$ cat config.mk
export PLATFORM = asap7
export DESIGN_NAME = tdc_hit_readout_flat
export DESIGN_NICKNAME = d
export VERILOG_FILES = /design/src/rtl/tdc_hit_readout_if.sv /design/src/rtl/tdc_hit_readout.sv /design/src/flat_wrapper.sv
export SDC_FILE = /design/constraint.sdc
export NUM_CORES = 1
export LEC_CHECK = 0
export ABC_AREA = 1
export BUFFER_PORTS_ARGS = -buffer_cell BUFx2_ASAP7_75t_R
export CAP_MARGIN = 10
export CORE_MARGIN = 1
export CORE_UTILIZATION = 40
export CORNER = BC
export CTS_CLUSTER_SIZE = 20
export DETAILED_ROUTE_END_ITERATION = 7
export SKIP_CTS_REPAIR_TIMING = 1
export SYNTH_ARGS = -nofsm -noshare
export SYNTH_HDL_FRONTEND = slang
export SYNTH_SLANG_ARGS = --single-unit
export TNS_END_PERCENT = 50
$ cat constraint.sdc
# times in ps, capacitances in fF
create_clock -name clk40 -period 300 [get_ports clk40]
set_input_delay 60 -clock clk40 [delete_from_list [all_inputs] [get_ports clk40]]
set_output_delay 60 -clock clk40 [all_outputs]
set_load 0.5 [all_outputs]
$ cat src/rtl/tdc_hit_readout_if.sv
// Readout handshake between the hit FIFO and the downstream serializer / slow-control reader.
// The FIFO side (master) presents words; the consumer side (slave) accepts them with dataReady.
interface tdc_hit_readout_if;
    logic [39:0] dataOut;
    logic        dataValid;
    logic        dataReady;

    modport master (
        output dataOut,
        output dataValid,
        input  dataReady
    );

    modport slave (
        input  dataOut,
        input  dataValid,
        output dataReady
    );
endinterface

$ cat src/rtl/tdc_hit_readout.sv
// TDC hit readout: TOA window filter, BCID tagging, 40-bit word packing and a small FIFO
// drained over a valid/ready handshake, with sticky/saturating drop accounting.
module tdc_hit_readout #(
    parameter int DEPTH = 8,
    parameter int AW    = 3
) (
    input  logic          clk40,
    input  logic          resetn,
    input  logic          enable,
    input  logic          bcReset,
    input  logic [9:0]    TOA_code,
    input  logic [8:0]    TOT_code,
    input  logic [9:0]    Cal_code,
    input  logic          hitFlag,
    input  logic          TOAerrorFlag,
    input  logic          TOTerrorFlag,
    input  logic          CalerrorFlag,
    input  logic [9:0]    winLow,
    input  logic [9:0]    winHigh,
    input  logic          clearOverflow,
    tdc_hit_readout_if.master rd,
    output logic [AW:0]   fifoCount,
    output logic          overflowFlag,
    output logic [7:0]    overflowCnt
);

    localparam logic [AW:0] FULL_COUNT = (AW + 1)'(DEPTH);

    logic [7:0]    bcid;
    logic [AW-1:0] wrPtr;
    logic [AW-1:0] rdPtr;
    logic [39:0]   mem [DEPTH];
    logic [39:0]   hitWord;
    logic          winOk;
    logic          push;
    logic          pop;
    logic          full;
    logic          doWrite;
    logic          drop;

    // An inverted window (winLow > winHigh) can never satisfy both bounds, so it rejects everything.
    assign winOk   = (TOA_code >= winLow) && (TOA_code <= winHigh);
    assign push    = hitFlag && enable && winOk;
    assign pop     = (fifoCount != '0) && rd.dataReady;
    assign full    = (fifoCount == FULL_COUNT);
    assign doWrite = push && (!full || pop);
    assign drop    = push && full && !pop;

    assign hitWord = {bcid, TOAerrorFlag, TOTerrorFlag, CalerrorFlag, TOA_code, TOT_code, Cal_code};

    assign rd.dataValid = (fifoCount != '0);
    assign rd.dataOut   = rd.dataValid ? mem[rdPtr] : '0;

    always_ff @(posedge clk40 or negedge resetn) begin
        if (!resetn) begin
            bcid <= '0;
        end else if (bcReset) begin
            bcid <= '0;
        end else begin
            bcid <= bcid + 8'd1;
        end
    end

    // Storage is deliberately left out of reset; occupancy alone decides what is valid.
    always_ff @(posedge clk40) begin
        if (doWrite) begin
            mem[wrPtr] <= hitWord;
        end
    end

    always_ff @(posedge clk40 or negedge resetn) begin
        if (!resetn) begin
            wrPtr     <= '0;
            rdPtr     <= '0;
            fifoCount <= '0;
        end else begin
            if (doWrite) begin
                wrPtr <= wrPtr + AW'(1);
            end
            if (pop) begin
                rdPtr <= rdPtr + AW'(1);
            end
            case ({doWrite, pop})
                2'b10:   fifoCount <= fifoCount + (AW + 1)'(1);
                2'b01:   fifoCount <= fifoCount - (AW + 1)'(1);
                default: fifoCount <= fifoCount;
            endcase
        end
    end

    // A drop on the same edge as a clear wins, leaving exactly one counted drop.
    always_ff @(posedge clk40 or negedge resetn) begin
        if (!resetn) begin
            overflowFlag <= 1'b0;
            overflowCnt  <= '0;
        end else if (drop) begin
            overflowFlag <= 1'b1;
            if (clearOverflow) begin
                overflowCnt <= 8'd1;
            end else if (overflowCnt != 8'hFF) begin
                overflowCnt <= overflowCnt + 8'd1;
            end
        end else if (clearOverflow) begin
            overflowFlag <= 1'b0;
            overflowCnt  <= '0;
        end
    end

endmodule

$ cat src/flat_wrapper.sv
// flat-port wrapper written by rule: the top's interface ports become plain ports
module tdc_hit_readout_flat 
#(
    parameter int DEPTH = 8,
    parameter int AW    = 3
)
  (clk40, resetn, enable, bcReset, TOA_code, TOT_code, Cal_code, hitFlag, TOAerrorFlag, TOTerrorFlag, CalerrorFlag, winLow, winHigh, clearOverflow, fifoCount, overflowFlag, overflowCnt, rd_dataOut, rd_dataValid, rd_dataReady);
  tdc_hit_readout_if rd_i ();
  input  logic clk40;
  input  logic resetn;
  input  logic enable;
  input  logic bcReset;
  input  logic [9:0] TOA_code;
  input  logic [8:0] TOT_code;
  input  logic [9:0] Cal_code;
  input  logic hitFlag;
  input  logic TOAerrorFlag;
  input  logic TOTerrorFlag;
  input  logic CalerrorFlag;
  input  logic [9:0] winLow;
  input  logic [9:0] winHigh;
  input  logic clearOverflow;
  output logic [AW:0] fifoCount;
  output logic overflowFlag;
  output logic [7:0] overflowCnt;
  output wire logic [$bits(rd_i.dataOut)-1:0] rd_dataOut;
  output wire logic [$bits(rd_i.dataValid)-1:0] rd_dataValid;
  input wire logic [$bits(rd_i.dataReady)-1:0] rd_dataReady;
  assign rd_dataOut = rd_i.dataOut;
  assign rd_dataValid = rd_i.dataValid;
  assign rd_i.dataReady = rd_dataReady;
  tdc_hit_readout #(.DEPTH(DEPTH), .AW(AW)) u_core (.clk40(clk40), .resetn(resetn), .enable(enable), .bcReset(bcReset), .TOA_code(TOA_code), .TOT_code(TOT_code), .Cal_code(Cal_code), .hitFlag(hitFlag), .TOAerrorFlag(TOAerrorFlag), .TOTerrorFlag(TOTerrorFlag), .CalerrorFlag(CalerrorFlag), .winLow(winLow), .winHigh(winHigh), .clearOverflow(clearOverflow), .rd(rd_i), .fifoCount(fifoCount), .overflowFlag(overflowFlag), .overflowCnt(overflowCnt));
endmodule
==> results of run 1 <==
[through the flow]
stage	instance area [sq um]	hold WS [ps]	setup WS, ps
CTS	272.4	-0.3214	-58.67
finish	275.3	5.914	-43.77
global route	275.3	3.318	-51.57
global placement	265.3	37.84	-2.364
floorplan	250.4	36.96	-2.345
detailed placement	265.3	38.41	-7.199
[cells in the mapped netlist, drive strengths merged (2+ instances only)]
| cell | count |
|---|---|
| DFFHQN | 320 |
| AO21 | 267 |
| INV | 246 |
| OAI21 | 239 |
| NAND2 | 216 |
| BUF | 153 |
| OA21 | 145 |
| NOR2 | 93 |
| AO221 | 53 |
| AOI21 | 32 |
| AOI221 | 27 |
| DFFASRHQN | 27 |
| OA211 | 21 |
| XOR2 | 16 |
| AND3 | 14 |
| AND2 | 13 |
| XNOR2 | 8 |
| NAND3 | 7 |
| OAI22 | 6 |
| AOI22 | 3 |
| OR5 | 3 |
| MAJ | 2 |
| NOR3 | 2 |
[report_power, final]
part           internal (mW)  switching, mW  total (mW)
Sequential              2.97          0.398        3.37
Combinational           2.11           2.10        4.21
Clock                  0.635          0.618        1.25
Total                   5.72           3.11        8.84
[metal layers]
layer,part of all wire (%),track usage (%),wire length [um],up-vias
M1,-,-,-,6611
M2,41,23.12,2427,9801
M3,49,19.97,2929,867
M4,8.1,1.645,481,121
M5,2.0,1.265,117,0
M6,0,0,0,0
M7,0,0,0,-
[registers in the layout (all words and copies together) (netlist names)]
register / count
u_core.overflowCnt: 8
u_core.fifoCount: 4
u_core.rdPtr: 3
u_core.mem: 320
u_core.wrPtr: 3
u_core.overflowFlag: 1
u_core.bcid: 8
[worst max-delay path: cells and delay by family (launching register included)]
family | cells | cell delay [ps]
AO/OA/AOI/OAI | 3 | 68
buffers and inverters | 3 | 52
flip-flops | 1 | 48
AND/OR/NAND/NOR | 1 | 15
[final timing paths]
kind | from | end | slack, ps | cells past startpoint
setup / recovery | u_core.rdPtr[0]$_DFFE_PN0P_ | rd_dataOut[38] | -44 | 7
hold / removal | Cal_code[1] | u_core.mem[1][1]$_DFFE_PP_ | 6 | 2
setup reg to reg | u_core.fifoCount[0]$_DFFE_PN0P_ | u_core.mem[0][16]$_DFFE_PP_ | 32 | 9
hold reg to reg | u_core.overflowCnt[4]$_DFFE_PN0P_ | u_core.overflowCnt[4]$_DFFE_PN0P_ | 38 | 1
max in group asynchronous | resetn | u_core.bcid[7]$_DFF_PN0_ | 253 | 2
min in group asynchronous | resetn | u_core.overflowCnt[7]$_DFFE_PN0P_ | 11 | 2
[area by class of cell]
type | count | area share (%)
multi-input cells | 1170 | 44.86
flip-flops and latches | 347 | 37.62
repair buffers | 237 | 8.533
inverters | 246 | 4.031
clock buffers | 29 | 2.516
well taps | 184 | 1.949
tie cells | 27 | 0.4290
clock inverters | 2 | 0.05827
[cell families (layout without fill, tap and decap cells)]
logic type / after synthesis / in the layout / share of synthesized area [%]
adders and majority gates: 3 / 3 / 0.1873
DFF: 347 / 347 / 41.57
xor gates and xnor gates: 24 / 24 / 1.545
buffers and inverters: 399 / 514 / 9.037
AOI/OAI and AO/OA: 793 / 793 / 34.83
and+or+nand+nor: 350 / 350 / 12.81
other: 1 / 27 / 0.01756
==> summary.md, run 1 <==
| Metric | Value |
|---|---|
| Multi-input gate area in the final layout | `123.5 sq um` |
| Antenna-violating nets left | `0` |
| Startpoint kind of the worst setup timing path | `register` |
| Most common cell after layout, fill and taps aside | `DFFHQNx1_ASAP7_75t_R` |
| Number of DRC markers in iteration 0 | `~350` |
| #FFs+latches synth | `347` |
| Via count | `around 17000` |
| Filler Cell Count | `3037` |
| Placement Rows | `92` |
| Async set or reset register ratio after synthesis | `7.781%` |
| Timing-limited maximum frequency | `2909 MHz` |
| Clock latency of the later-clocked register in the worst-skew pair | `between 70 and 80 ps` |
| Final setup violating endpoints | `40` |
| Worst Setup End Kind | `output pin` |
| Sum of routed wire length over all layers | `slightly below 6 mm` |
| Area of the die | `726.5 sq um` |
| Hpwl dp | `slightly below 4 mm` |
| Endpoint required time on the critical path | `240 ps` |
| Fin util | `between 40% and 50%` |
| Sequential cell area | `between 100 and 150 sq um` |
| # Max-Cap Violations | `0` |
| CP dominant cell by count | `BUFx3_ASAP7_75t_R` |
| Number of buffers added by the clock tree synthesis step | `21` |
| Shortest period the worst path allows | `343.8 ps` |
| Max Buffers Root-to-Sink | `3` |
| Worst VDD drop | `between 9 and 10 mV` |
| Final worst slack | `-43.77 ps` |
| Pin slew with the least headroom to its limit | `110.4 ps` |
| Power density over the cells | `32110 mW/mm^2` |
| Y dimension of the die | `26.95 um` |
| Status | `finished, violations left` |
| CTS root buf | `BUFx8_ASAP7_75t_R` |
| Maximum number of pins on one net before global-route repair | `slightly above 60` |
| ANT cells | `0` |
| Gp weighted congestion | `0.5484` |
| Per-cell via count in the routed design | `7.761` |
| Global-route wire length before repair | `8.862 mm` |
| Number of placed instances with taps included | `roughly 2200` |
| Overflow left after global routing | `0` |
| RSZ-0062 raised after global routing | `true` |
| Die boundary width | `between 20 and 30 um` |
| Number of iterations in the first detailed-routing pass | `4` |
| DRC violation count after routing | `0` |
| Largest fanout on the critical path | `41` |
| Dominant register cell in the synthesized netlist | `DFFHQNx1_ASAP7_75t_R` |
| Distinct cell type count of the synthesized netlist | `35` |
| Final count of hold timing violations | `0` |
| Sinks on Clock Net | `347` |
| Yosys warnings | `1` |
| Std-Cell Core Area | `618.4 sq um` |
| Critical Path AT | `284 ps` |
| Pwr Total | `roughly 8.8 mW` |
| # IOs | `113` |
| Count of buffers from port buffering | `112` |
| Instance count of the mapped netlist | `1917` |
| Share of post-route cells with drive strength above 1 | `roughly 25%` |
| Setup clock skew after layout | `7.536 ps` |
| Average instance area after synthesis | `0.1299 sq um` |
| Critical path's largest stage delay | `48 ps` |
| Number of nets in the layout | `about 2100` |
| Static power due to leakage | `163.8 nW` |
| Average routed wire per standard cell | `2.656 um` |
| Global routing usage summed across all routing layers | `a little under a tenth` |
| Setup CP Type | `register to output pin` |
| Violations in the final reports | `negative setup slack` |
| Largest cells by area after synthesis | `DFFHQNx1_ASAP7_75t_R, OAI21x1_ASAP7_75t_R, AO21x1_ASAP7_75t_R, NAND2x1_ASAP7_75t_R, OA21x2_ASAP7_75t_R` |
| Effective utilization at floorplan | `40.28%` |
| Mapped Area | `249.1 sq um` |
| Non-filler instance count after layout | `around 2200` |
| Worst Hold Class | `primary input to register` |
| CP cell instances | `BUFx3 > BUFx12f > NOR2x1 > AO21x1 > AO221x1 > OA211x2 > BUFx3` |
| Maximum level of the CTS H-tree | `1` |
| Number of global-route vias before repair | `around 16000` |
| Final Slew Violations | `0` |
| Share of synthesized area occupied by flip-flops and latches | `41.57%` |
| Clock-pin slew reported for the worst setup and hold paths after clock tree synthesis | `between 10 and 15 ps` |
| Worst max-slew margin expressed relative to the limit | `around two thirds` |
| Cell type with the largest total area after synthesis | `DFFHQNx1_ASAP7_75t_R` |
| Setup TNS | `-1173 ps` |
| Final period utilization | `114.6%` |
| Leading cell types in the layout, fill and taps excluded | `DFFHQNx1_ASAP7_75t_R, AO21x1_ASAP7_75t_R, OAI21x1_ASAP7_75t_R, INVx1_ASAP7_75t_R, NAND2x1_ASAP7_75t_R` |
| Slowest cell on the critical path | `DFFASRHQNx1_ASAP7_75t_R` |
| Share of Yosys cell area claimed by the top area cell type | `37.46%` |
| TritonCTS clock tree | `done` |
| Post-synthesis to final-layout area growth | `10.50%` |
No activity file was read; power rests on OpenSTA's default activity.
==> run 2: changes to the inputs <==
==> constraint.sdc (replaced) <==
# times in ps, capacitances in fF
create_clock -name clk40 -period 450 [get_ports clk40]
set_input_delay 90 -clock clk40 [delete_from_list [all_inputs] [get_ports clk40]]
set_output_delay 90 -clock clk40 [all_outputs]
set_load 0.5 [all_outputs]
==> summary.md, run 2 (same netlist as run 1, synthesis figures left out) <==
| Metric | Value |
|---|---|
| Status | `complete, no violations` |
| Fraction of power spent switching nets | `a little over a third` |
| Endpoint required time on the critical path | `360 ps` |
| Pin slew with the least headroom to its limit | `175.1 ps` |
| Global routing usage summed across all routing layers | `9.567%` |
| Worst VDD drop | `9.232 mV` |
| Reg2Reg Launch Point | `u_core.fifoCount[2]$_DFFE_PN0P_` |
| Std-Cell Core Area | `618.4 sq um` |
| Most common cell after layout, fill and taps aside | `DFFHQNx1_ASAP7_75t_R` |
| Worst max-slew margin expressed relative to the limit | `a little under half` |
| Filler Cell Count | `3028` |
| Number of DRC markers in iteration 0 | `283` |
| Reg with most FFs | `u_core.mem` |
| Power density over the cells | `21560 mW/mm^2` |
| Number of buffers added by the clock tree synthesis step | `21` |
| Top Registers | `u_core.mem (320), u_core.bcid (8), u_core.overflowCnt (8)` |
| Sequential cell area | `between 100 and 150 sq um` |
| Clock latency of the later-clocked register in the worst-skew pair | `69 ps` |
| Hpwl dp | `about 3.7 mm` |
| Crit Reg-Reg Endpoint | `u_core.fifoCount[2]$_DFFE_PN0P_` |
| Setup slack, reg-to-reg | `123 ps` |
| Shortest period the worst path allows | `about 420 ps` |
| NetSw | `2.032 mW` |
| Share of post-route cells with drive strength above 1 | `21.09%` |
| Clock-pin slew reported for the worst setup and hold paths after clock tree synthesis | `13 ps` |
| Area of the die | `726.5 sq um` |
| Sum of routed wire length over all layers | `5.911 mm` |
| Sinks on Clock Net | `347` |
| Max Buffers Root-to-Sink | `3` |
| Seq pwr share | `39.6%` |
| Combinational share of power | `46.1%` |
| DRC violation count after routing | `0` |
| Number of global-route vias before repair | `about 15000` |
| Gp weighted congestion | `~0.56` |
| Pwr Total | `5.712 mW` |
| Internal power summed over all cells | `3.680 mW` |
| Worst Setup End Kind | `output pin` |
| Number of iterations in the first detailed-routing pass | `4` |
| Maximum number of pins on one net before global-route repair | `69` |
| RSZ-0062 raised after global routing | `false` |
| Y dimension of the die | `26.95 um` |
| TritonCTS clock tree | `done` |
| Average routed wire per standard cell | `about 2.7 um` |
| Leading cell types in the layout, fill and taps excluded | `DFFHQNx1_ASAP7_75t_R, AO21x1_ASAP7_75t_R, OAI21x1_ASAP7_75t_R, INVx1_ASAP7_75t_R, NAND2x1_ASAP7_75t_R` |
| Effective utilization at floorplan | `40.28%` |
| Flip-flop count of the largest register, all copies and words added | `320` |
| Critical Path AT | `about 330 ps` |
| Antenna-violating nets left | `0` |
| Die boundary width | `26.95 um` |
| Number of nets in the layout | `2033` |
| Placement Rows | `92` |
| Static power due to leakage | `~150 nW` |
| Final count of hold timing violations | `0` |
| Final period utilization | `93.48%` |
| CTS root buf | `BUFx8_ASAP7_75t_R` |
| Setup TNS | `0 ps` |
| Global-route wire length before repair | `8.850 mm` |
| Final Slew Violations | `0` |
| Final setup violating endpoints | `0` |
| # Max-Cap Violations | `0` |
| # IOs | `~110` |
| Count of cells along the worst register-to-register path | `10` |
| Part of the total power dissipated in the clock network | `approximately 14%` |
| Via count | `17230` |
| Setup CP Type | `register to output pin` |
| Maximum level of the CTS H-tree | `1` |
| Per-cell via count in the routed design | `7.975` |
| Setup clock skew after layout | `7.662 ps` |
| Worst Hold Class | `primary input to asynchronous set/reset pin` |
| Post-synthesis to final-layout area growth | `6.380%` |
| Startpoint kind of the worst setup timing path | `register` |
| Count of buffers from port buffering | `112` |
| Largest fanout on the critical path | `19` |
| ANT cells | `0` |
| Overflow left after global routing | `0` |
| Timing-limited maximum frequency | `2377 MHz` |
| Multi-input gate area in the final layout | `123.3 sq um` |
[run 2: area by class of cell]
| cell class | instances | share of cell area (%) |
|---|---|---|
| Clock buffer | 25 | 2.487 |
| Clock inverter | 2 | 0.1431 |
| Inverter | 246 | 4.165 |
| Multi-Input combinational cell | 1170 | 46.53 |
| Sequential cell | 347 | 39.08 |
| Tap cell | 184 | 2.025 |
| Tie cell | 27 | 0.4457 |
| Timing Repair Buffer | 160 | 5.128 |
[run 2: stage by stage]
step	utilization, %	worst slack (ps)	hold WS [ps]	cells	cell area [sq um]
2_1_floorplan	-	114.3	36.96	1943	250.2
5_1_grt	42.85	18.73	28.10	2161	265.0
3_3_place_gp	41.73	59.20	38.03	2134	258.0
6_report	42.85	29.36	31.82	2161	265.0
4_1_cts	42.85	29.37	30.82	2161	265.0
3_5_place_dp	41.73	54.65	38.42	2134	258.0
[run 2: layer usage]
| metal | wire [um] | vias to the layer above | share of wire (%) | track usage [%] |
|---|---|---|---|---|
| M1 | - | 6453 | - | - |
| M2 | 2414 | 9799 | 41 | 23.72 |
| M3 | 2906 | 881 | 49 | 19.81 |
| M4 | 479 | 101 | 8.1 | 1.645 |
| M5 | 110 | 0 | 1.9 | 1.172 |
| M6 | 0 | 0 | 0 | 0 |
| M7 | 0 | - | 0 | 0 |
[run 2: how the worst max path moves through the flow]
stage                                startpoint                          end  slack (ps)  cells after the start
floorplan                           TOA_code[7]  u_core.mem[0][22]$_DFFE_PP_         114                     14
global placement                    TOA_code[3]  u_core.mem[1][31]$_DFFE_PP_          59                     13
detailed placement                  TOA_code[3]   u_core.mem[1][3]$_DFFE_PP_          55                     13
CTS                 u_core.rdPtr[1]$_DFFE_PN0P_               rd_dataOut[23]          29                      6
global route        u_core.rdPtr[1]$_DFFE_PN0P_               rd_dataOut[23]          19                      6
finish              u_core.rdPtr[1]$_DFFE_PN0P_               rd_dataOut[34]          29                      6
[run 2: worst max-delay path: stages (launching register included)]
cell and delay [ps]:
DFFASRHQNx1_ASAP7_75t_R 79, NOR2x1_ASAP7_75t_R 24, INVx1_ASAP7_75t_R 65, OA21x2_ASAP7_75t_R 33
OA21x2_ASAP7_75t_R 16, AOI221x1_ASAP7_75t_R 18, BUFx2_ASAP7_75t_R 21
[run 2: power by group through the flow]
stage	combinational [mW]	clock, mW	sequential, mW
floorplan	2.19	0	2.25
global placement	2.63	0	2.30
detailed placement	2.64	0	2.30
CTS	2.65	0.827	2.26
global route	2.77	0.856	2.28
finish	2.63	0.819	2.26
==> run 3: changes to the inputs <==
--- a/config.mk
+++ b/config.mk
@@ -6,13 +6,13 @@
 export NUM_CORES = 1
 export LEC_CHECK = 0
 export ABC_AREA = 1
-export BUFFER_PORTS_ARGS = -buffer_cell BUFx2_ASAP7_75t_R
 export CAP_MARGIN = 10
 export CORE_MARGIN = 1
 export CORE_UTILIZATION = 40
 export CORNER = BC
 export CTS_CLUSTER_SIZE = 20
 export DETAILED_ROUTE_END_ITERATION = 7
+export DONT_BUFFER_PORTS = 1
 export SKIP_CTS_REPAIR_TIMING = 1
 export SYNTH_ARGS = -nofsm -noshare
 export SYNTH_HDL_FRONTEND = slang
==> constraint.sdc (replaced) <==
# times in ps, capacitances in fF
create_clock -name clk40 -period 508 [get_ports clk40]
set_input_delay 101.6 -clock clk40 [delete_from_list [all_inputs] [get_ports clk40]]
set_output_delay 101.6 -clock clk40 [all_outputs]
set_load 0.5 [all_outputs]
==> summary.md, run 3 (same netlist as run 1, synthesis figures left out) <==
| Metric | Value |
|---|---|
| Placement Rows | `slightly above 90` |
| Count of buffers from port buffering | `0` |
| Reg with most FFs | `u_core.mem` |
| Worst max-slew margin expressed relative to the limit | `46.55%` |
| Std-Cell Core Area | `roughly 620 sq um` |
| Y dimension of the die | `approximately 27 um` |
| Worst Hold Class | `primary input to asynchronous set/reset pin` |
| Sinks on Clock Net | `roughly 350` |
| Status | `complete, no violations` |
| Max Buffers Root-to-Sink | `3` |
| DRC violation count after routing | `0` |
| Number of global-route vias before repair | `about 15000` |
| # Max-Cap Violations | `0` |
| Post-synthesis to final-layout area growth | `2.652%` |
| Number of buffers added by the clock tree synthesis step | `21` |
| Shortest period the worst path allows | `roughly 480 ps` |
| Worst VDD drop | `9.696 mV` |
| Setup TNS | `0 ps` |
| Largest fanout on the critical path | `22` |
| Maximum level of the CTS H-tree | `1` |
| Clock latency of the later-clocked register in the worst-skew pair | `between 70 and 80 ps` |
| Number of iterations in the first detailed-routing pass | `4` |
| Antenna-violating nets left | `0` |
| Area of the die | `726.5 sq um` |
| Worst Setup End Kind | `output pin` |
| Maximum number of pins on one net before global-route repair | `64` |
| Final count of hold timing violations | `0` |
| Filler Cell Count | `2914` |
| # IOs | `around 110` |
| Setup clock skew after layout | `10.13 ps` |
| Final Slew Violations | `0` |
| Share of post-route cells with drive strength above 1 | `about 16%` |
| Gp weighted congestion | `0.5509` |
| Flip-flop count of the largest register, all copies and words added | `320` |
| Critical Path AT | `377 ps` |
| Setup slack, reg-to-reg | `176 ps` |
| Die boundary width | `around 27 um` |
| Clock-pin slew reported for the worst setup and hold paths after clock tree synthesis | `21 ps` |
| Power density over the cells | `between 15000 and 20000 mW/mm^2` |
| CTS root buf | `BUFx8_ASAP7_75t_R` |
| Per-cell via count in the routed design | `about 8.0` |
| Hpwl dp | `3.616 mm` |
| Overflow left after global routing | `0` |
| Average routed wire per standard cell | `2.785 um` |
| Leading cell types in the layout, fill and taps excluded | `DFFHQNx1_ASAP7_75t_R, AO21x1_ASAP7_75t_R, OAI21x1_ASAP7_75t_R, INVx1_ASAP7_75t_R, NAND2x1_ASAP7_75t_R` |
| Final period utilization | `94.19%` |
| Timing-limited maximum frequency | `2090 MHz` |
| ANT cells | `0` |
| Via count | `16370` |
| Number of DRC markers in iteration 0 | `276` |
| RSZ-0062 raised after global routing | `false` |
| Number of nets in the layout | `approximately 1900` |
| Effective utilization at floorplan | `roughly two fifths` |
| Global routing usage summed across all routing layers | `a little under a tenth` |
| Static power due to leakage | `between 100 and 150 nW` |
| Final setup violating endpoints | `0` |
| Endpoint required time on the critical path | `between 400 and 500 ps` |
| Most common cell after layout, fill and taps aside | `DFFHQNx1_ASAP7_75t_R` |
| Worst slack, placed | `106.3 ps` |
| Pin slew with the least headroom to its limit | `171.1 ps` |
| TritonCTS clock tree | `done` |
| Global-route wire length before repair | `8.565 mm` |
| Setup CP Type | `register to output pin` |
| Top Registers | `u_core.mem (320), u_core.bcid (8), u_core.overflowCnt (8)` |
| Sum of routed wire length over all layers | `5.699 mm` |
| Startpoint kind of the worst setup timing path | `register` |
| Final worst slack | `29.49 ps` |
[run 3: routing by layer]
metal  routed length [um]  global-route usage, %
M2                   2241                  22.17
M3                   2750                  18.71
M4                    563                  2.683
M5                    143                  1.418
M6                      0                      0
M7                      0                      0
[run 3: path summary, 6_finish.rpt]
| path | from | endpoint | cells past startpoint |
|---|---|---|---|
| max in group asynchronous | resetn | u_core.bcid[7]$_DFF_PN0_ | 0 |
| worst min register to register | u_core.overflowCnt[4]$_DFFE_PN0P_ | u_core.overflowCnt[4]$_DFFE_PN0P_ | 1 |
| worst max-delay path | u_core.fifoCount[2]$_DFFE_PN0P_ | rd_dataOut[1] | 4 |
| worst min-delay path | resetn | u_core.wrPtr[0]$_DFFE_PN0P_ | 0 |
| worst max register to register | u_core.fifoCount[2]$_DFFE_PN0P_ | u_core.mem[7][10]$_DFFE_PP_ | 8 |
| min in group clk40 | bcReset | u_core.bcid[0]$_DFF_PN0_ | 1 |
[run 3: worst max-delay path, stage by stage (launching register included)]
cell	delay, ps
DFFASRHQNx1_ASAP7_75t_R	50
AND3x1_ASAP7_75t_R	29
AND2x2_ASAP7_75t_R	49
INVx1_ASAP7_75t_R	85
OA211x2_ASAP7_75t_R	65
[run 3: stage by stage]
stage / hold WS (ps) / cells / cell area, sq um / utilization (%) / power (mW)
after global placement: 38.00 / 2015 / 248.6 / 40.20 / 4.172
after CTS: 8.337 / 2046 / 255.7 / 41.35 / 4.906
after floorplan: 36.96 / 1943 / 250.2 / - / 3.928
after detailed placement: 38.13 / 2015 / 248.6 / 40.20 / 4.186
final: 12.38 / 2046 / 255.7 / 41.35 / 4.879
after global routing: 7.611 / 2046 / 255.7 / 41.35 / 5.057
[run 3: power by group]
part / switching, mW / internal [mW] / total [mW]
Clock: 0.365 / 0.376 / 0.741
Combinational: 1.14 / 1.01 / 2.14
Sequential: 0.240 / 1.76 / 2.00
[run 3: cell type report]
| cell class | instances | area, sq um | share of cell area, % |
|---|---|---|---|
| multi-input combinational | 1170 | 123.4 | 48.24 |
| sequential | 347 | 103.5 | 40.49 |
| inverter | 246 | 11.04 | 4.316 |
| clock buffer | 29 | 6.911 | 2.703 |
| tap | 184 | 5.365 | 2.098 |
| timing repair buffer | 41 | 4.112 | 1.608 |
| tie | 27 | 1.181 | 0.4619 |
| clock inverter | 2 | 0.1895 | 0.07412 |
